## src/rtl/fft_pkg.sv

```systemverilog
// Shared definitions for the radix-2 DIT FFT sequencing controller.
// Holds the controller state encoding, the default transform size, and
// helpers that derive the half-size and twiddle-ROM address width from the
// transform parameters so every file computes them the same way.
package fft_pkg;

    // Default transform size (N = 2^LOG2N)
    localparam int FFT_LOG2N_DEFAULT = 4;
    localparam int FFT_N_DEFAULT     = 1 << FFT_LOG2N_DEFAULT;

    // One butterfly walks RD0 -> RD1 -> LATB -> WR1 -> WR0
    typedef enum logic [2:0] {
        IDLE,
        RD0,
        RD1,
        LATB,
        WR1,
        WR0,
        DONE
    } fft_state_t;

    // Number of butterflies per stage (N/2)
    function automatic int half_points(input int n);
        return n / 2;
    endfunction

    // Twiddle index k spans 0..N/2-1, so the CROM needs LOG2N-1 address bits
    function automatic int crom_addr_width(input int log2n);
        return log2n - 1;
    endfunction

endpackage

```

## src/rtl/fft_addr_gen.sv

```systemverilog
// Butterfly index generator for an in-place-style radix-2 DIT FFT.
// Purely combinational; usable by the controller, a host loader or a model.
//
// Ports:
//   s   - stage number, 0..LOG2N-1
//   j   - butterfly number within the stage, 0..N/2-1
//   i0  - address of the upper butterfly input/output
//   i1  - address of the lower butterfly input/output (i0 + 2^s)
//   k   - twiddle index, W_N^k
module fft_addr_gen
    import fft_pkg::*;
#(
    parameter int LOG2N = FFT_LOG2N_DEFAULT,
    localparam int SW   = $clog2(LOG2N)
) (
    input  logic [SW-1:0]    s,
    input  logic [LOG2N-2:0] j,
    output logic [LOG2N-1:0] i0,
    output logic [LOG2N-1:0] i1,
    output logic [LOG2N-2:0] k
);

    localparam logic [LOG2N-1:0] ONE   = LOG2N'(1);
    localparam logic [SW-1:0]    TOP_S = SW'(LOG2N - 1);

    logic [LOG2N-1:0] j_ext;
    logic [LOG2N-1:0] span;
    logic [LOG2N-1:0] mask;
    logic [LOG2N-1:0] pos;

    // The group bits of j (above bit s) are moved up one place to open a
    // zero at bit s; that zero is the span bit that separates i0 from i1.
    // The position within the group selects the twiddle, scaled so the
    // final stage uses every CROM entry and stage 0 uses only W^0.
    always_comb begin
        j_ext = {1'b0, j};
        span  = ONE << s;
        mask  = span - ONE;
        pos   = j_ext & mask;
        i0    = ((j_ext & ~mask) << 1) | pos;
        i1    = i0 | span;
        k     = (LOG2N-1)'(pos << (TOP_S - s));
    end

endmodule

```

## src/rtl/fft_ctrl.sv

```systemverilog
// Sequencing controller for the radix-2 DIT FFT datapath.
// Walks LOG2N stages x N/2 butterflies, five cycles per butterfly, and
// ping-pongs data between AMEM and BMEM (even stages read AMEM, odd stages
// read BMEM). All control outputs are registers decoded from the next
// state and next counters, so nothing combinational reaches an output.
//
// Ports:
//   clk, rst              - clock, asynchronous active-high reset
//   start                 - request a transform (honoured only in IDLE)
//   busy, done            - transform in progress / one-cycle completion pulse
//   result_in_b           - final data lives in BMEM (1) or AMEM (0)
//   addr_AMEM, we_AMEM    - AMEM port
//   addr_BMEM, we_BMEM    - BMEM port
//   addr_CROM             - twiddle index
//   sel_mem               - datapath source memory (0 AMEM, 1 BMEM)
//   sel_res               - out_FFT is BF1 (1) or held BF0 in REG_C (0)
//   en_REG_A/B/C          - datapath register enables
module fft_ctrl
    import fft_pkg::*;
#(
    parameter int N     = FFT_N_DEFAULT,
    parameter int LOG2N = FFT_LOG2N_DEFAULT
) (
    input  logic             clk,
    input  logic             rst,
    input  logic             start,
    output logic             busy,
    output logic             done,
    output logic             result_in_b,
    output logic [LOG2N-1:0] addr_AMEM,
    output logic             we_AMEM,
    output logic [LOG2N-1:0] addr_BMEM,
    output logic             we_BMEM,
    output logic [LOG2N-2:0] addr_CROM,
    output logic             sel_mem,
    output logic             sel_res,
    output logic             en_REG_A,
    output logic             en_REG_B,
    output logic             en_REG_C
);

    localparam int HALF_N  = half_points(N);
    localparam int CROM_AW = crom_addr_width(LOG2N);
    localparam int SW      = $clog2(LOG2N);

    localparam logic [CROM_AW-1:0] J_LAST = CROM_AW'(HALF_N - 1);
    localparam logic [SW-1:0]      S_LAST = SW'(LOG2N - 1);

    fft_state_t         state, ns;
    logic [SW-1:0]      s, ns_s;
    logic [CROM_AW-1:0] j, ns_j;
    logic [LOG2N-1:0]   nx_i0, nx_i1;
    logic [CROM_AW-1:0] nx_k;
    logic               src_b;

    // Each stage of ping-pong flips the memories, so the final data lands
    // in BMEM exactly when the stage count is odd.
    assign result_in_b = (LOG2N % 2) == 1;

    // Next state and next counters; the counters only move when a
    // butterfly finishes (WR0) and are cleared on the way through DONE.
    always_comb begin
        ns   = state;
        ns_s = s;
        ns_j = j;
        case (state)
            IDLE: if (start) ns = RD0;
            RD0:  ns = RD1;
            RD1:  ns = LATB;
            LATB: ns = WR1;
            WR1:  ns = WR0;
            WR0: begin
                if (j != J_LAST) begin
                    ns_j = j + CROM_AW'(1);
                    ns   = RD0;
                end else if (s != S_LAST) begin
                    ns_j = '0;
                    ns_s = s + SW'(1);
                    ns   = RD0;
                end else begin
                    ns_j = '0;
                    ns_s = '0;
                    ns   = DONE;
                end
            end
            DONE: begin
                ns   = IDLE;
                ns_s = '0;
                ns_j = '0;
            end
            default: begin
                ns   = IDLE;
                ns_s = '0;
                ns_j = '0;
            end
        endcase
    end

    // Addresses for the butterfly being entered, so outputs can be registered
    fft_addr_gen #(
        .LOG2N(LOG2N)
    ) u_addr_gen (
        .s (ns_s),
        .j (ns_j),
        .i0(nx_i0),
        .i1(nx_i1),
        .k (nx_k)
    );

    // Odd stages read BMEM and write AMEM
    assign src_b = ns_s[0];

    // State, counters and every control output. Outputs default to zero
    // each cycle and are then set for the state being entered; the source
    // side gets read addresses, the destination side gets write addresses.
    always_ff @(posedge clk or posedge rst) begin
        if (rst) begin
            state     <= IDLE;
            s         <= '0;
            j         <= '0;
            busy      <= 1'b0;
            done      <= 1'b0;
            addr_AMEM <= '0;
            we_AMEM   <= 1'b0;
            addr_BMEM <= '0;
            we_BMEM   <= 1'b0;
            addr_CROM <= '0;
            sel_mem   <= 1'b0;
            sel_res   <= 1'b0;
            en_REG_A  <= 1'b0;
            en_REG_B  <= 1'b0;
            en_REG_C  <= 1'b0;
        end else begin
            state     <= ns;
            s         <= ns_s;
            j         <= ns_j;
            busy      <= 1'b0;
            done      <= 1'b0;
            addr_AMEM <= '0;
            we_AMEM   <= 1'b0;
            addr_BMEM <= '0;
            we_BMEM   <= 1'b0;
            addr_CROM <= '0;
            sel_mem   <= 1'b0;
            sel_res   <= 1'b0;
            en_REG_A  <= 1'b0;
            en_REG_B  <= 1'b0;
            en_REG_C  <= 1'b0;
            case (ns)
                RD0: begin
                    busy    <= 1'b1;
                    sel_mem <= src_b;
                    if (src_b) addr_BMEM <= nx_i0;
                    else       addr_AMEM <= nx_i0;
                end
                RD1: begin
                    busy      <= 1'b1;
                    sel_mem   <= src_b;
                    en_REG_A  <= 1'b1;
                    addr_CROM <= nx_k;
                    if (src_b) addr_BMEM <= nx_i1;
                    else       addr_AMEM <= nx_i1;
                end
                LATB: begin
                    busy      <= 1'b1;
                    sel_mem   <= src_b;
                    en_REG_B  <= 1'b1;
                    addr_CROM <= nx_k;
                end
                WR1: begin
                    busy     <= 1'b1;
                    sel_mem  <= src_b;
                    en_REG_C <= 1'b1;
                    sel_res  <= 1'b1;
                    if (src_b) begin
                        we_AMEM   <= 1'b1;
                        addr_AMEM <= nx_i1;
                    end else begin
                        we_BMEM   <= 1'b1;
                        addr_BMEM <= nx_i1;
                    end
                end
                WR0: begin
                    busy    <= 1'b1;
                    sel_mem <= src_b;
                    if (src_b) begin
                        we_AMEM   <= 1'b1;
                        addr_AMEM <= nx_i0;
                    end else begin
                        we_BMEM   <= 1'b1;
                        addr_BMEM <= nx_i0;
                    end
                end
                DONE: done <= 1'b1;
                default: ;
            endcase
        end
    end

endmodule

```

## config.mk

```make
export PLATFORM = ihp-sg13g2
export DESIGN_NAME = fft_ctrl
export DESIGN_NICKNAME = d
export VERILOG_FILES = /design/src/rtl/fft_pkg.sv /design/src/rtl/fft_addr_gen.sv /design/src/rtl/fft_ctrl.sv
export SDC_FILE = /design/constraint.sdc
export NUM_CORES = 1
export LEC_CHECK = 0
export BUFFER_PORTS_ARGS = -buffer_cell sg13g2_buf_2
export CAP_MARGIN = 0
export CELL_PAD_IN_SITES_DETAIL_PLACEMENT = 1
export CELL_PAD_IN_SITES_GLOBAL_PLACEMENT = 1
export CORE_UTILIZATION = 41
export CTS_CLUSTER_DIAMETER = 50
export DETAILED_ROUTE_END_ITERATION = 7
export HOLD_SLACK_MARGIN = 0.03
export PLACE_DENSITY_LB_ADDON = 0.25
export REMOVE_ABC_BUFFERS = 1
export SYNTH_ARGS = -nofsm -noshare
export SYNTH_HDL_FRONTEND = slang
export SYNTH_SLANG_ARGS = --single-unit
```

## constraint.sdc

```tcl
create_clock -name clk -period 1.21 [get_ports clk]
set_clock_uncertainty 0.05 [all_clocks]
set_input_delay 0.242 -clock clk [delete_from_list [all_inputs] [get_ports clk]]
set_output_delay 0.242 -clock clk [all_outputs]
set_load 0.1 [all_outputs]
```

Yosys cells after proc, flatten, opt, wreduce, memory -nomap -nowiden
Cells that the tools add are included.
{"block": "op_classes", "magnitude_cmp": 0, "add_sub_neg": 4, "bitwise_logic": 5, "reduce_logical": 5, "eq_ne": 13, "n_mul": 0, "muxes": 26, "n_shift": 2, "div": 0}
{"op": "one-hot mux 4 bit (4 select lines)", "count": 2}
{"op": "one-hot mux 3 bit (6 select lines)", "count": 1}
{"op": "two-way mux 4 bit", "count": 4}
{"op": "equality test 3 bit (second input constant)", "count": 5}
{"op": "two-way mux 3 bit", "count": 5}
{"op": "equality test 3 x 2 -> 1 bit (second input constant)", "count": 4}
{"op": "two-way mux 1 bit", "count": 10}
{"op": "OR reduction 5 bit", "count": 2}
{"op": "bitwise OR 4 bit", "count": 2}
{"op": "equality test 3 x 1 -> 1 bit (second input constant)", "count": 2}
{"op": "one-hot mux 3 bit (2 select lines)", "count": 1}
{"op": "bitwise AND 3 x 4 -> 4 bit", "count": 1}
{"op": "two-way mux 2 bit", "count": 2}
{"op": "one-hot mux 2 bit (2 select lines)", "count": 1}
{"op": "OR reduction 2 bit", "count": 2}
{"op": "left shift 1 x 2 -> 4 bit (first input constant)", "count": 1}
{"op": "left shift 4 x 2 -> 3 bit", "count": 1}
{"op": "subtractor 4 x 1 -> 4 bit (second input constant)", "count": 1}
{"op": "adder 3 x 1 -> 3 bit (second input constant)", "count": 1}
{"op": "bitwise AND 3 bit", "count": 1}
{"op": "zero test 3 bit", "count": 1}
{"op": "!= test 3 bit (second input constant)", "count": 1}
{"op": "inverter 3 bit", "count": 1}
{"op": "adder 2 x 1 -> 2 bit (second input constant)", "count": 1}
{"op": "other kinds (2)", "count": 2}
{"block": "word_totals", "in_bits": 3, "latchBits": 0, "word_cells": 69, "register_bits": 27, "ram_bits": 0, "n_memories": 0, "romBits": 0, "output_inout_bits": 21}

Longest topological paths before layout
Gate-level depths: netlist (run 1).
{"block": "depth", "ltp_word": 12, "ltp_mapped": 8, "ltp_nobuf": 6}

Hierarchy
Synthesis (run 1) repeated with hierarchy kept, for this count alone.
{"block": "hier_totals", "cells_unflattened": 160, "hier_area_um2": 2610.8}
{"mod": "fft_ctrl", "cells_each": 138, "area_per_inst_um2": 2358.6, "n_inst": 1, "seq_area_each_um2": 1322.7}
{"mod": "fft_addr_gen", "cells_each": 22, "area_per_inst_um2": 252.2, "n_inst": 1, "seq_area_each_um2": 0.0}

Worst setup path after synthesis (run 1)
OpenSTA, ideal clock, no wires.
{"block": "synth_path", "path_type": "register -> register", "from": "register j[0]", "to": "register addr_BMEM[1]", "arrival_ps": 1078, "period_less_slack_ps": 1266, "stages_incl_launch_ff": 9, "path_buffers": 3, "slack_ps": -56, "required_ps": 1022, "path_cell_list": "dfrbpq_1 -> buf_8 -> nand4_1 -> a221oi_1 -> and2_1 -> buf_8 -> buf_16 -> a21oi_2 -> a221oi_1"}
{"block": "synth_via", "elab_chain_len": 11}
{"element": "start, declared", "line": "fft_ctrl.sv:51", "source": "logic [CROM_AW-1:0] j, ns_j;"}
{"element": "start signal, assigned", "line": "fft_ctrl.sv:136", "source": "j <= ns_j;"}
{"element": "!= test 3 bit", "line": "fft_ctrl.sv:73", "source": "if (j != J_LAST) begin"}
{"element": "two-way mux 2 bit", "line": "fft_ctrl.sv:73"}
{"element": "one-hot mux 2 bit (2 select lines)", "line": "fft_ctrl.sv:66", "source": "case (state)"}
{"element": "left shift 1 x 2 -> 4 bit", "line": "fft_addr_gen.sv:37", "source": "span = ONE << s;"}
{"element": "subtractor 4 x 1 -> 4 bit", "line": "fft_addr_gen.sv:38", "source": "mask = span - ONE;"}
{"element": "inverter 3 bit", "line": "fft_addr_gen.sv:40", "source": "i0 = ((j_ext & ~mask) << 1) | pos;"}
{"element": "bitwise AND 3 bit", "line": "fft_addr_gen.sv:40"}
{"element": "bitwise OR 4 bit", "line": "fft_addr_gen.sv:40"}
{"element": "bitwise OR 4 bit", "line": "fft_addr_gen.sv:41", "source": "i1 = i0 | span;"}
{"element": "two-way mux 4 bit, on equally long branches", "line": "fft_ctrl.sv:175, fft_ctrl.sv:161"}
{"element": "one-hot mux 4 bit (4 select lines) *", "line": "fft_ctrl.sv:149", "source": "case (ns)"}
{"element": "end signal, assigned", "line": "fft_ctrl.sv:153", "source": "if (src_b) addr_BMEM <= nx_i0;"}
{"element": "end signal, assigned", "line": "fft_ctrl.sv:161", "source": "if (src_b) addr_BMEM <= nx_i1;"}
{"element": "end signal, assigned", "line": "fft_ctrl.sv:180", "source": "addr_BMEM <= nx_i1;"}
{"element": "end, declared", "line": "fft_ctrl.sv:32", "source": "output logic [LOG2N-1:0] addr_BMEM,"}
Mark *: on every way between the ends. The rest lies on a longest branch, timed or not.

Worst setup path after layout (run 1)
{"block": "layout_path", "from": "register state[1]", "to": "register addr_BMEM[2]"}
{"block": "layout_via", "elab_chain_len": 11}
{"element": "start, declared", "line": "fft_ctrl.sv:49", "source": "fft_state_t state, ns;"}
{"element": "start signal, assigned", "line": "fft_ctrl.sv:134", "source": "state <= ns;"}
{"element": "equality test 3 bit (tied with other cells)", "line": "fft_ctrl.sv:66"}
{"element": "OR reduction 5 bit (no source line)"}
{"element": "one-hot mux 2 bit (2 select lines)", "line": "fft_ctrl.sv:66"}
{"element": "left shift 1 x 2 -> 4 bit", "line": "fft_addr_gen.sv:37"}
{"element": "subtractor 4 x 1 -> 4 bit", "line": "fft_addr_gen.sv:38"}
{"element": "inverter 3 bit", "line": "fft_addr_gen.sv:40"}
{"element": "bitwise AND 3 bit", "line": "fft_addr_gen.sv:40"}
{"element": "bitwise OR 4 bit", "line": "fft_addr_gen.sv:40"}
{"element": "bitwise OR 4 bit", "line": "fft_addr_gen.sv:41"}
{"element": "two-way mux 4 bit, on equally long branches", "line": "fft_ctrl.sv:175, fft_ctrl.sv:161"}
{"element": "one-hot mux 4 bit (4 select lines) *", "line": "fft_ctrl.sv:149"}
Marked as above.

==> metrics.csv, run 1 <==
metric,value,unit
outcome,"complete, but fails checks",
violations,setup timing,
die_x,117,um
syn2layout_area_growth,26.1,%
startpoint_type,flop,
cts_max_level,2,
leakagePower,0.177,uW
antenna_cells,0,
ir_drop,2280,uV
drtPass1Iterations,4,
postRouteAntennaNets,0,
wl,6490,um
place_inst,235,
p_int,1330,uW
metal2_usage,19.1,%
hold_violations,0,
cp_max_fo,5,
cts_buffer_depth,2,
wl_metal3,2560,um
die-area,13600,um2
first_global_vias,1509,
wl_per_cell,25.9,um
worstReg2RegStart,state[1],
power.share.sequential,75.9,%
final_cells,251,
fin_nets,255,
fillers,468,
first_iter_violations,197,
synth_cell_types,34,
startpoint,state[1],
synth_seq_cells,27,
synth_area,2740,um2
drc_errors,0,
cp-end-kind,flop,
avgViaCountPerCell,5.99,
layout_setup_ws,-68.1,ps
core_area,6440,um2
min_path_type,in2async,
io_pins,24,
slew_headroom,90.1,%
grt_remaining_overflow,0,
cts_buffers,5,
clk_latency,200,ps
metal3_usage,9.22,%
wl_metal4,383,um
gp_congestion,0.481,
synth_warnings,1,
p_switching,212,uW
cts_tree,built,
busiest_layer,Metal2,
critical_path_arrival,1280,ps
min_period,1280,ps
pwr-share-clk,22.5,%
worst_hold_slack,252,ps
rows,21,
power.density,448,nW/um2
pwr-share-comb,1.6,%
fin_area,3450,um2
cts-root-buf,buf_4,
swShare,13.7,%
hpwl,5160,um
fmaxAchievable,782,MHz
clk_pin_slew,50,ps
cp_slowest_cell,dfrbpq_1,
cts.sink_count,27,
antenna_found_initial,0,
drv_cap,0,
syn-instance-count,169,
die_y,117,um
crit_required,1210,ps
dp_worst_setup_slack,-125,ps
holdBufCountCts,0,
seq_area_frac_synth,48.3,%
criticalPathCategory,reg2reg,
setup_viol,9,
crit_chain,buf_2 -> inv_1 -> nand4_1 -> buf_1 -> a21oi_2 -> o21ai_1 -> a221oi_1,
tap_cells,0,
rsz0062_at_grt,true,
synth_area_per_cell,16.2,um2
numPortBuffers,22,
finalCritPeriodShare,106,%
cpPeakStageDelay,230,ps
placed_cell_area,3200,um2
drv_fanout,0,
maxSlewViolCount,0,
vias,1503,
drive_above_1_share,23.9,%
worst_pin_slew,247,ps
start_util,42.5,%
grtUsagemetal4,0.421,%
metal2_length,3550,um
track_usage,6.82,%
total_power,1540,uW
r2r_setup_slack,-70,ps
grt_max_degree,9,
grt_pass1_wl,10200,um
-- worst paths after layout --
path | cells past startpoint | to
worst max-delay path | 7 | addr_BMEM[2]
worst min-delay path | 2 | addr_CROM[2]
worst max register to register | 7 | addr_BMEM[2]
worst min register to register | 1 | we_BMEM
max in group asynchronous | 3 | we_AMEM
min in group clk | 3 | busy
-- final cells by class --
type	instances	area (um2)	share of cell area, %
tie cells	1	7.26	0.210
clock buffers	5	72.6	2.10
inverters	10	67.1	1.95
clock inverters	1	5.44	0.158
flip-flops and latches	27	1330	38.5
repair buffers	89	780	22.6
multi-input cells	118	1190	34.4
-- kinds of logic (layout without fill, tap and decap cells) --
| family | Yosys count | count (layout) | share of synthesized area [%] |
|---|---|---|---|
| buffers and inverters | 23 | 105 | 9.68 |
| DFF | 27 | 27 | 48.3 |
| and+or+nand+nor | 78 | 78 | 25.8 |
| other | 1 | 1 | 0.265 |
| AOI/OAI and AO/OA | 39 | 39 | 15.2 |
| muxes | 1 | 1 | 0.663 |
-- cell usage after synthesis (all sizes together) --
master / number / area, um2
tielo: 1 / 7.26
nand2: 16 / 120
nor3: 3 / 27.2
a221oi: 4 / 58.1
o21ai: 12 / 109
mux2: 1 / 18.1
a21oi: 9 / 87.1
or2: 1 / 9.07
and2: 7 / 63.5
inv: 10 / 61.7
nand3: 8 / 72.6
nand2b: 3 / 27.2
nor4: 3 / 32.7
dfrbpq: 27 / 1320
nand3b: 1 / 12.7
nor2b: 12 / 112
nor2: 13 / 94.3
or4: 1 / 14.5
a22oi: 8 / 86.8
and4: 1 / 14.5
or3: 1 / 12.7
a21o: 6 / 76.2
nand4: 5 / 54.4
buf: 13 / 203
and3: 3 / 38.1
-- per-stage QoR --
stage	util, %	TNS [ps]
after global placement	49.7	-243
after CTS	53.2	-327
after detailed placement	49.7	-919
final	53.6	-324
after global routing	53.6	-1320
after floorplan	-	-2320
-- flip-flops by register name (all words and copies together) (netlist names), 2 cells and up --
| register | flops |
|---|---|
| addr_AMEM | 4 |
| addr_BMEM | 4 |
| addr_CROM | 3 |
| j | 3 |
| s | 2 |
| state | 3 |
-- cells in the final DEF, fill, tap and decap left out, types with 5 or more instances in the layout --
cell and n:
nand4_1 5, buf_2 30, nand3_1 8, inv_1 8, a22oi_1 8, and2_1 6, nor2_1 9, o21ai_1 12
dfrbpq_1 23, buf_4 7, a21o_1 6, nor2b_1 11, a21oi_1 7, buf_1 53, nand2_1 14
-- power groups by stage --
stage / Clock, uW / Sequential (uW) / Combinational (uW)
2_1_floorplan: 0 / 1180 / 15.3
3_3_place_gp: 0 / 1180 / 23.1
3_5_place_dp: 0 / 1180 / 24.3
4_1_cts: 362 / 1170 / 24.3
5_1_grt: 391 / 1170 / 26.3
6_report: 348 / 1170 / 24.0
-- per-layer routing --
layer / vias to the layer above / share of wire (%)
Metal1: 770 / -
Metal2: 677 / 55
Metal3: 56 / 39
Metal4: 0 / 5.9
Metal5: - / 0
-- worst max-delay path: cells and delay by family, from the launching register on --
kind	cells	cell delay (ps)
AO/OA/AOI/OAI	3	370
buffers and inverters	3	310
flip-flops	1	230
AND/OR/NAND/NOR	1	170
-- timing repair --
action	4_1_cts	5_1_grt
setup buffers	10	1
pin swaps	12	5
resized for setup	18	5
endpoints found under the setup margin	12	13
Note: power is estimated with default switching activity, not from simulation.
==> inputs of run 2 (changes only) <==
CORE_UTILIZATION = 42   (was 41)
CTS_BUF_LIST = sg13g2_buf_2   (was not set)
==> run 2 against run 1 <==
Effect of this change:
- the run still ends with setup timing unresolved
- worst setup slack worse by 31 ps
- clock-buffer cell count unchanged
- combinational power up 2%
- worst hold slack better by 42 ps
- die area down 1.7%
- cell area down 1.4%
- cell count down 3.6%
- sequential cell count unchanged
- utilization up 2.6 points
- sequential share of layout area up 0.53 points
- via count down 0.93%
- global-route usage about the same
- largest cell class unchanged
- largest power group unchanged
==> metrics.csv, run 2 (synthesized netlist as in run 1, its figures left out) <==
metric,value,unit,change
top_regs,"addr_AMEM (4), addr_BMEM (4)",,unchanged
grt_remaining_overflow,0,,unchanged
tap_cells,0,,unchanged
first_iter_violations,101,,was 197
reg2reg_depth,7,,unchanged
start_util,45.1,%,was 42.5%
multi_input_area,1180,um2,was 1190 um2
leakagePower,0.160,uW,was 0.177 uW
drtPass1Iterations,4,,unchanged
clk_latency,210,ps,was 200 ps
cp_slowest_cell,or4_1,,was dfrbpq_1
mostFrequentLayoutCell,buf_2,,was buf_1
crit_required,1240,ps,was 1210 ps
fin_nets,246,,was 255
antenna_found_initial,0,,unchanged
total_power,1450,uW,was 1540 uW
slew_headroom,90.9,%,was 90.1%
fin_area,3400,um2,was 3450 um2
rows,20,,was 21
grt_pass1_wl,10400,um,was 10200 um
core_area,6060,um2,was 6440 um2
worst_pin_slew,228,ps,was 247 ps
violations,setup timing,,unchanged
drive_above_1_share,28.1,%,was 23.9%
clk_pin_slew,80,ps,was 50 ps
min_path_cells,3,,
rsz0062_at_grt,true,,unchanged
drc_errors,0,,unchanged
gp_congestion,0.487,,was 0.481
placed_cell_area,3180,um2,was 3200 um2
hpwl,5110,um,was 5160 um
finalCritPeriodShare,108,%,was 106%
power.density,426,nW/um2,was 448 nW/um2
syn2layout_area_growth,24.4,%,was 26.1%
critical_path_arrival,1330,ps,was 1280 ps
die_x,116,um,was 117 um
fillers,431,,was 468
cts.sink_count,27,,unchanged
crit_chain,buf_2 -> nand2_1 -> or4_1 -> and2_2 -> buf_8 -> o21ai_1 -> a221oi_1,,was buf_2 -> inv_1 -> nand4_1 -> buf_1 -> a21oi_2 -> o21ai_1 -> a221oi_1
holdBufCountCts,0,,unchanged
maxSlewViolCount,0,,unchanged
hold_violations,0,,unchanged
postRouteAntennaNets,0,,unchanged
drv_fanout,0,,unchanged
criticalPathCategory,reg2reg,,unchanged
grt_max_degree,9,,unchanged
die-area,13400,um2,was 13600 um2
rr_endpoint,addr_BMEM[2],,unchanged
cp_max_fo,8,,was 5
cp-end-kind,flop,,unchanged
worstReg2RegStart,state[0],,was state[1]
hold_path_startpoint,start,,
cts-root-buf,buf_2,,was buf_4
hold_end,busy,,
io_pins,24,,unchanged
cts_buffers,5,,unchanged
drv_cap,0,,unchanged
outcome,"complete, but fails checks",,unchanged
busiest_layer,Metal2,,unchanged
fmaxAchievable,764,MHz,was 782 MHz
grtUsagemetal4,0.0700,%,was 0.421%
min_period,1310,ps,was 1280 ps
setup_viol,9,,unchanged
layout_setup_ws,-98.7,ps,was -68.1 ps
avgViaCountPerCell,6.15,,was 5.99
first_global_vias,1533,,was 1509
ir_drop,2860,uV,was 2280 uV
final_cell_mix,"41 x buf_2, 36 x buf_1, 23 x dfrbpq_1, 14 x nand2_1, 12 x o21ai_1",,"was 53 x buf_1, 30 x buf_2, 23 x dfrbpq_1, 14 x nand2_1, 12 x o21ai_1"
wl_per_cell,26.8,um,was 25.9 um
antenna_cells,0,,unchanged
r2r_setup_slack,-100,ps,was -70 ps
startpoint_type,flop,,unchanged
wl,6480,um,was 6490 um
startpoint,state[0],,was state[1]
track_usage,6.85,%,was 6.82%
metal3_usage,9.16,%,was 9.22%
cts_max_level,2,,unchanged
cpPeakStageDelay,230,ps,about the same
vias,1489,,was 1503
metal2_usage,19.6,%,was 19.1%
cts_buffer_depth,2,,unchanged
numPortBuffers,22,,unchanged
min_path_type,in2reg,,was in2async
seq_area,1330,um2,unchanged
die_y,116,um,was 117 um
cts_tree,built,,unchanged
[run 2: cell types whose count changed in the layout (fill, tap and decap cells not counted), moves of 2 or more]
| cell | before | now |
|---|---|---|
| buf_1 | 53 | 36 |
| buf_8 | 4 | 6 |
| nor2b_1 | 11 | 9 |
| nor2_1 | 9 | 11 |
| nor2_2 | 4 | 2 |
| buf_2 | 30 | 41 |
| nor2b_2 | 1 | 3 |
| buf_4 | 7 | 2 |
[run 2: critical path: cells and delay by family, from the launching register on]
family	cells	cell delay [ps]
simple gates	3	440
flops	1	220
compound gates	2	240
buf+inv	2	220
[run 2: power by group]
| part | internal [uW] | switching (uW) | total, uW |
|---|---|---|---|
| Sequential | 1160 | 0 | 1160 |
| Combinational | 4.73 | 19.6 | 24.4 |
| Clock | 85.8 | 176 | 262 |
| Total | 1250 | 196 | 1450 |
[run 2: per-layer routing]
metal   wire [um]  vias up
Metal1          -      756
Metal2       3830      704
Metal3       2550       29
Metal4        102        0
Metal5          0        -
[run 2: how the worst max path moves through the flow]
stage                         to  slack, ps
floorplan           addr_AMEM[2]       -270
global placement    addr_CROM[2]        -40
detailed placement  addr_CROM[2]       -100
CTS                 addr_AMEM[2]        -50
global route        addr_BMEM[2]       -190
finish              addr_BMEM[2]       -100
[run 2: area by class of cell]
type                       instances  area share, %
tie                                1          0.213
timing repair buffer              80           22.3
sequential                        27           39.1
multi-input combinational        118           34.8
inverter                          10           2.19
clock buffer                       5           1.33
clock inverter                     1          0.160
[run 2: repair_timing]
item,in CTS,in global routing
setup buffers,4,6
endpoints found under the setup margin,12,13
pin swaps,13,12
gates resized for setup,20,11
[run 2: stage by stage]
stage	setup WS (ps)	hold WS (ps)	std cells	TNS, ps	util (%)
after floorplan	-268	279	156	-2320	-
after CTS	-46.8	295	239	-323	54.9
after global routing	-191	297	242	-1660	56.2
after global placement	-36.8	397	230	-88.4	52.5
final	-98.7	294	242	-487	56.2
after detailed placement	-105	410	230	-647	52.5
==> inputs of run 3 (changes only) <==
ABC_AREA = 1   (was not set)
CORE_UTILIZATION = 40   (was 42)
==> run 3 against run 2 <==
Effect of this change:
- the run still ends with setup timing unresolved
- cell area shrank 6.2%
- register-to-register slack better by 40 ps
- sequential share of layout area grew 2.5 points
- non-clock buffer count grew 2
- total power is 0.75% higher
- synthesized area shrank 13%
- wire length decreased by 11%
- clock power increased by 6%
- critical path type unchanged
- highest routed layer unchanged
==> metrics.csv, run 3 <==
metric,value,unit,change
antenna_found_initial,0,,unchanged
die_x,112,um,was 116 um
yosys.area.top_type,dfrbpq_1,,unchanged
fillers,430,,was 431
mostFrequentLayoutCell,buf_1,,was buf_2
rsz0062_at_grt,true,,unchanged
drive_above_1_share,33.3,%,was 28.1%
seq_area_frac_synth,55.4,%,was 48.3%
layout_setup_ws,-56.1,ps,was -98.7 ps
min_path_type,in2async,,was in2reg
postRouteAntennaNets,0,,unchanged
violations,setup timing,,unchanged
gp_congestion,0.445,,was 0.487
synth_area,2390,um2,was 2740 um2
synth_area_leaders,"dfrbpq_1 55%, nand2_1 15%, nand3_1 5.7%, nor2_2 3.6%, inv_1 3.4%",,"was dfrbpq_1 48%, nand2_1 4.0%, o21ai_1 4.0%, nor2b_1 3.6%, nor2_1 3.4%"
fin_nets,247,,was 246
start_util,41.1,%,was 45.1%
criticalPathCategory,reg2reg,,unchanged
grt_remaining_overflow,0,,unchanged
worst_hold_slack,296,ps,was 294 ps
fin_area,3190,um2,was 3400 um2
startpoint_type,flop,,unchanged
cp-end-kind,flop,,unchanged
vias,1316,,was 1489
critical_path_arrival,1310,ps,was 1330 ps
synth_cell_types,18,,was 34
power.density,458,nW/um2,was 426 nW/um2
synth.top_cells.by_count,"49 x nand2_1, 27 x dfrbpq_1, 15 x inv_1, 15 x nand3_1, 8 x nor2_2",,"was 27 x dfrbpq_1, 15 x nand2_1, 13 x nor2_1, 12 x o21ai_1, 11 x nor2b_1"
drv_fanout,0,,unchanged
rows,20,,unchanged
ir_drop,5560,uV,was 2860 uV
drc_errors,0,,unchanged
clk_pin_slew,80,ps,about the same
track_usage,6.52,%,was 6.85%
grt_max_degree,9,,unchanged
r2r_setup_slack,-60,ps,was -100 ps
holdBufCountCts,0,,unchanged
leakagePower,0.152,uW,was 0.160 uW
cts_max_level,2,,unchanged
swShare,14.3,%,was 13.5%
die_y,112,um,was 116 um
tap_cells,0,,unchanged
fmaxAchievable,790,MHz,was 764 MHz
outcome,"complete, but fails checks",,unchanged
cp_max_fo,7,,was 8
maxSlewViolCount,0,,unchanged
hold_violations,0,,unchanged
worst_pin_slew,262,ps,was 228 ps
placed_cell_area,2840,um2,was 3180 um2
slew_headroom,89.5,%,was 90.9%
wl_per_cell,23.7,um,was 26.8 um
antenna_cells,0,,unchanged
pwr-share-clk,18.9,%,was 18.1%
p_switching,209,uW,was 196 uW
grt_pass1_wl,8890,um,was 10400 um
io_pins,24,,unchanged
utilization,55.0,%,was 56.2%
first_global_vias,1346,,was 1533
p_int,1250,uW,about the same
cts.sink_count,27,,unchanged
wl,5760,um,was 6480 um
drv_cap,0,,unchanged
synth_area_per_cell,15.1,um2,was 16.2 um2
finalCritPeriodShare,105,%,was 108%
synth_warnings,1,,unchanged
synth_flop_cell,dfrbpq_1,,unchanged
top_regs,"addr_AMEM (4), addr_BMEM (4)",,unchanged
power.share.sequential,79.5,%,was 80.2%
clk_latency,220,ps,was 210 ps
syn-instance-count,158,,was 169
hpwl,4050,um,was 5110 um
crit_required,1250,ps,was 1240 ps
setup_viol,10,,was 9
drtPass1Iterations,4,,unchanged
first_iter_violations,104,,was 101
synth_seq_cells,27,,unchanged
cts-root-buf,buf_2,,unchanged
synth_top_cell_area_share,55.4,%,was 48.3%
numPortBuffers,22,,unchanged
final_cell_mix,"49 x buf_1, 35 x nand2_1, 35 x buf_2, 24 x dfrbpq_1, 20 x nand2_2",,"was 41 x buf_2, 36 x buf_1, 23 x dfrbpq_1, 14 x nand2_1, 12 x o21ai_1"
avgViaCountPerCell,5.42,,was 6.15
cts_buffer_depth,2,,unchanged
min_period,1270,ps,was 1310 ps
pwr-share-comb,1.6,%,was 1.7%
die-area,12600,um2,was 13400 um2
syn2layout_area_growth,33.7,%,was 24.4%
synth.most_common_cell,nand2_1,,was dfrbpq_1
cts_buffers,5,,unchanged
core_area,5810,um2,was 6060 um2
cts_tree,built,,unchanged
-- run 3: final timing paths --
kind / from / to / depth (start not counted)
worst max register to register: state[2] / addr_CROM[1] / 9
worst min register to register: state[2] / en_REG_B / 2
min in group clk: start / state[0] / 5
max in group asynchronous: rst / addr_CROM[1] / 3
worst min-delay path: rst / state[0] / 2
worst max-delay path: state[2] / addr_CROM[1] / 9
-- run 3: area by class of cell --
class                   instances  area [um2]  share of cell area, %
inverters                      16        94.3                   2.95
clock inverters                 1        5.44                  0.170
tie cells                       1        7.26                  0.227
repair buffers                 82         680                   21.3
flip-flops and latches         27        1330                   41.6
multi-input cells             111        1030                   32.3
clock buffers                   5        45.4                   1.42
-- run 3: what timing repair did --
item	CTS	global route
setup endpoints to repair	11	13
pin swaps	13	9
resized for setup	19	12
setup buffers	19	6
-- run 3: metrics by stage --
step / cells / setup WS (ps) / setup TNS (ps) / total power (uW)
after floorplan: 155 / 20.7 / 0 / 1200
after global placement: 213 / -21.1 / -50.9 / 1210
after detailed placement: 213 / -102 / -789 / 1210
after CTS: 237 / -5.52 / -12.9 / 1470
after global routing: 243 / -153 / -1530 / 1510
final: 243 / -56.1 / -441 / 1460
-- run 3: power by group through the flow --
stage | clock, uW | sequential (uW) | combinational, uW
4_1_cts | 285 | 1160 | 23.0
2_1_floorplan | 0 | 1180 | 14.3
3_3_place_gp | 0 | 1180 | 22.2
3_5_place_dp | 0 | 1180 | 23.2
5_1_grt | 326 | 1160 | 25.0
6_report | 277 | 1160 | 23.0
-- run 3: routing by layer --
| metal | global-route usage (%) | wire, um |
|---|---|---|
| Metal4 | 0.0385 | 337 |
| Metal2 | 19.1 | 3380 |
| Metal3 | 8.35 | 2050 |
| Metal5 | 0 | 0 |
-- run 3: worst max-delay path, cell delays in order, from the launching register on --
cell and delay [ps]:
dfrbpq_2 240, nand2_2 70, nor2_2 120, nand2_2 110
nand3_1 90, nand2_2 140, nor2b_2 100, nand2_2 90
buf_1 80, a21oi_1 60
-- run 3: logic make-up after synthesis --
logic type      Yosys count  share of synthesized area [%]
simple gates            100                           35.0
flops                    27                           55.4
buf+inv                  19                           5.09
compound gates           11                           4.18
other cells               1                          0.304
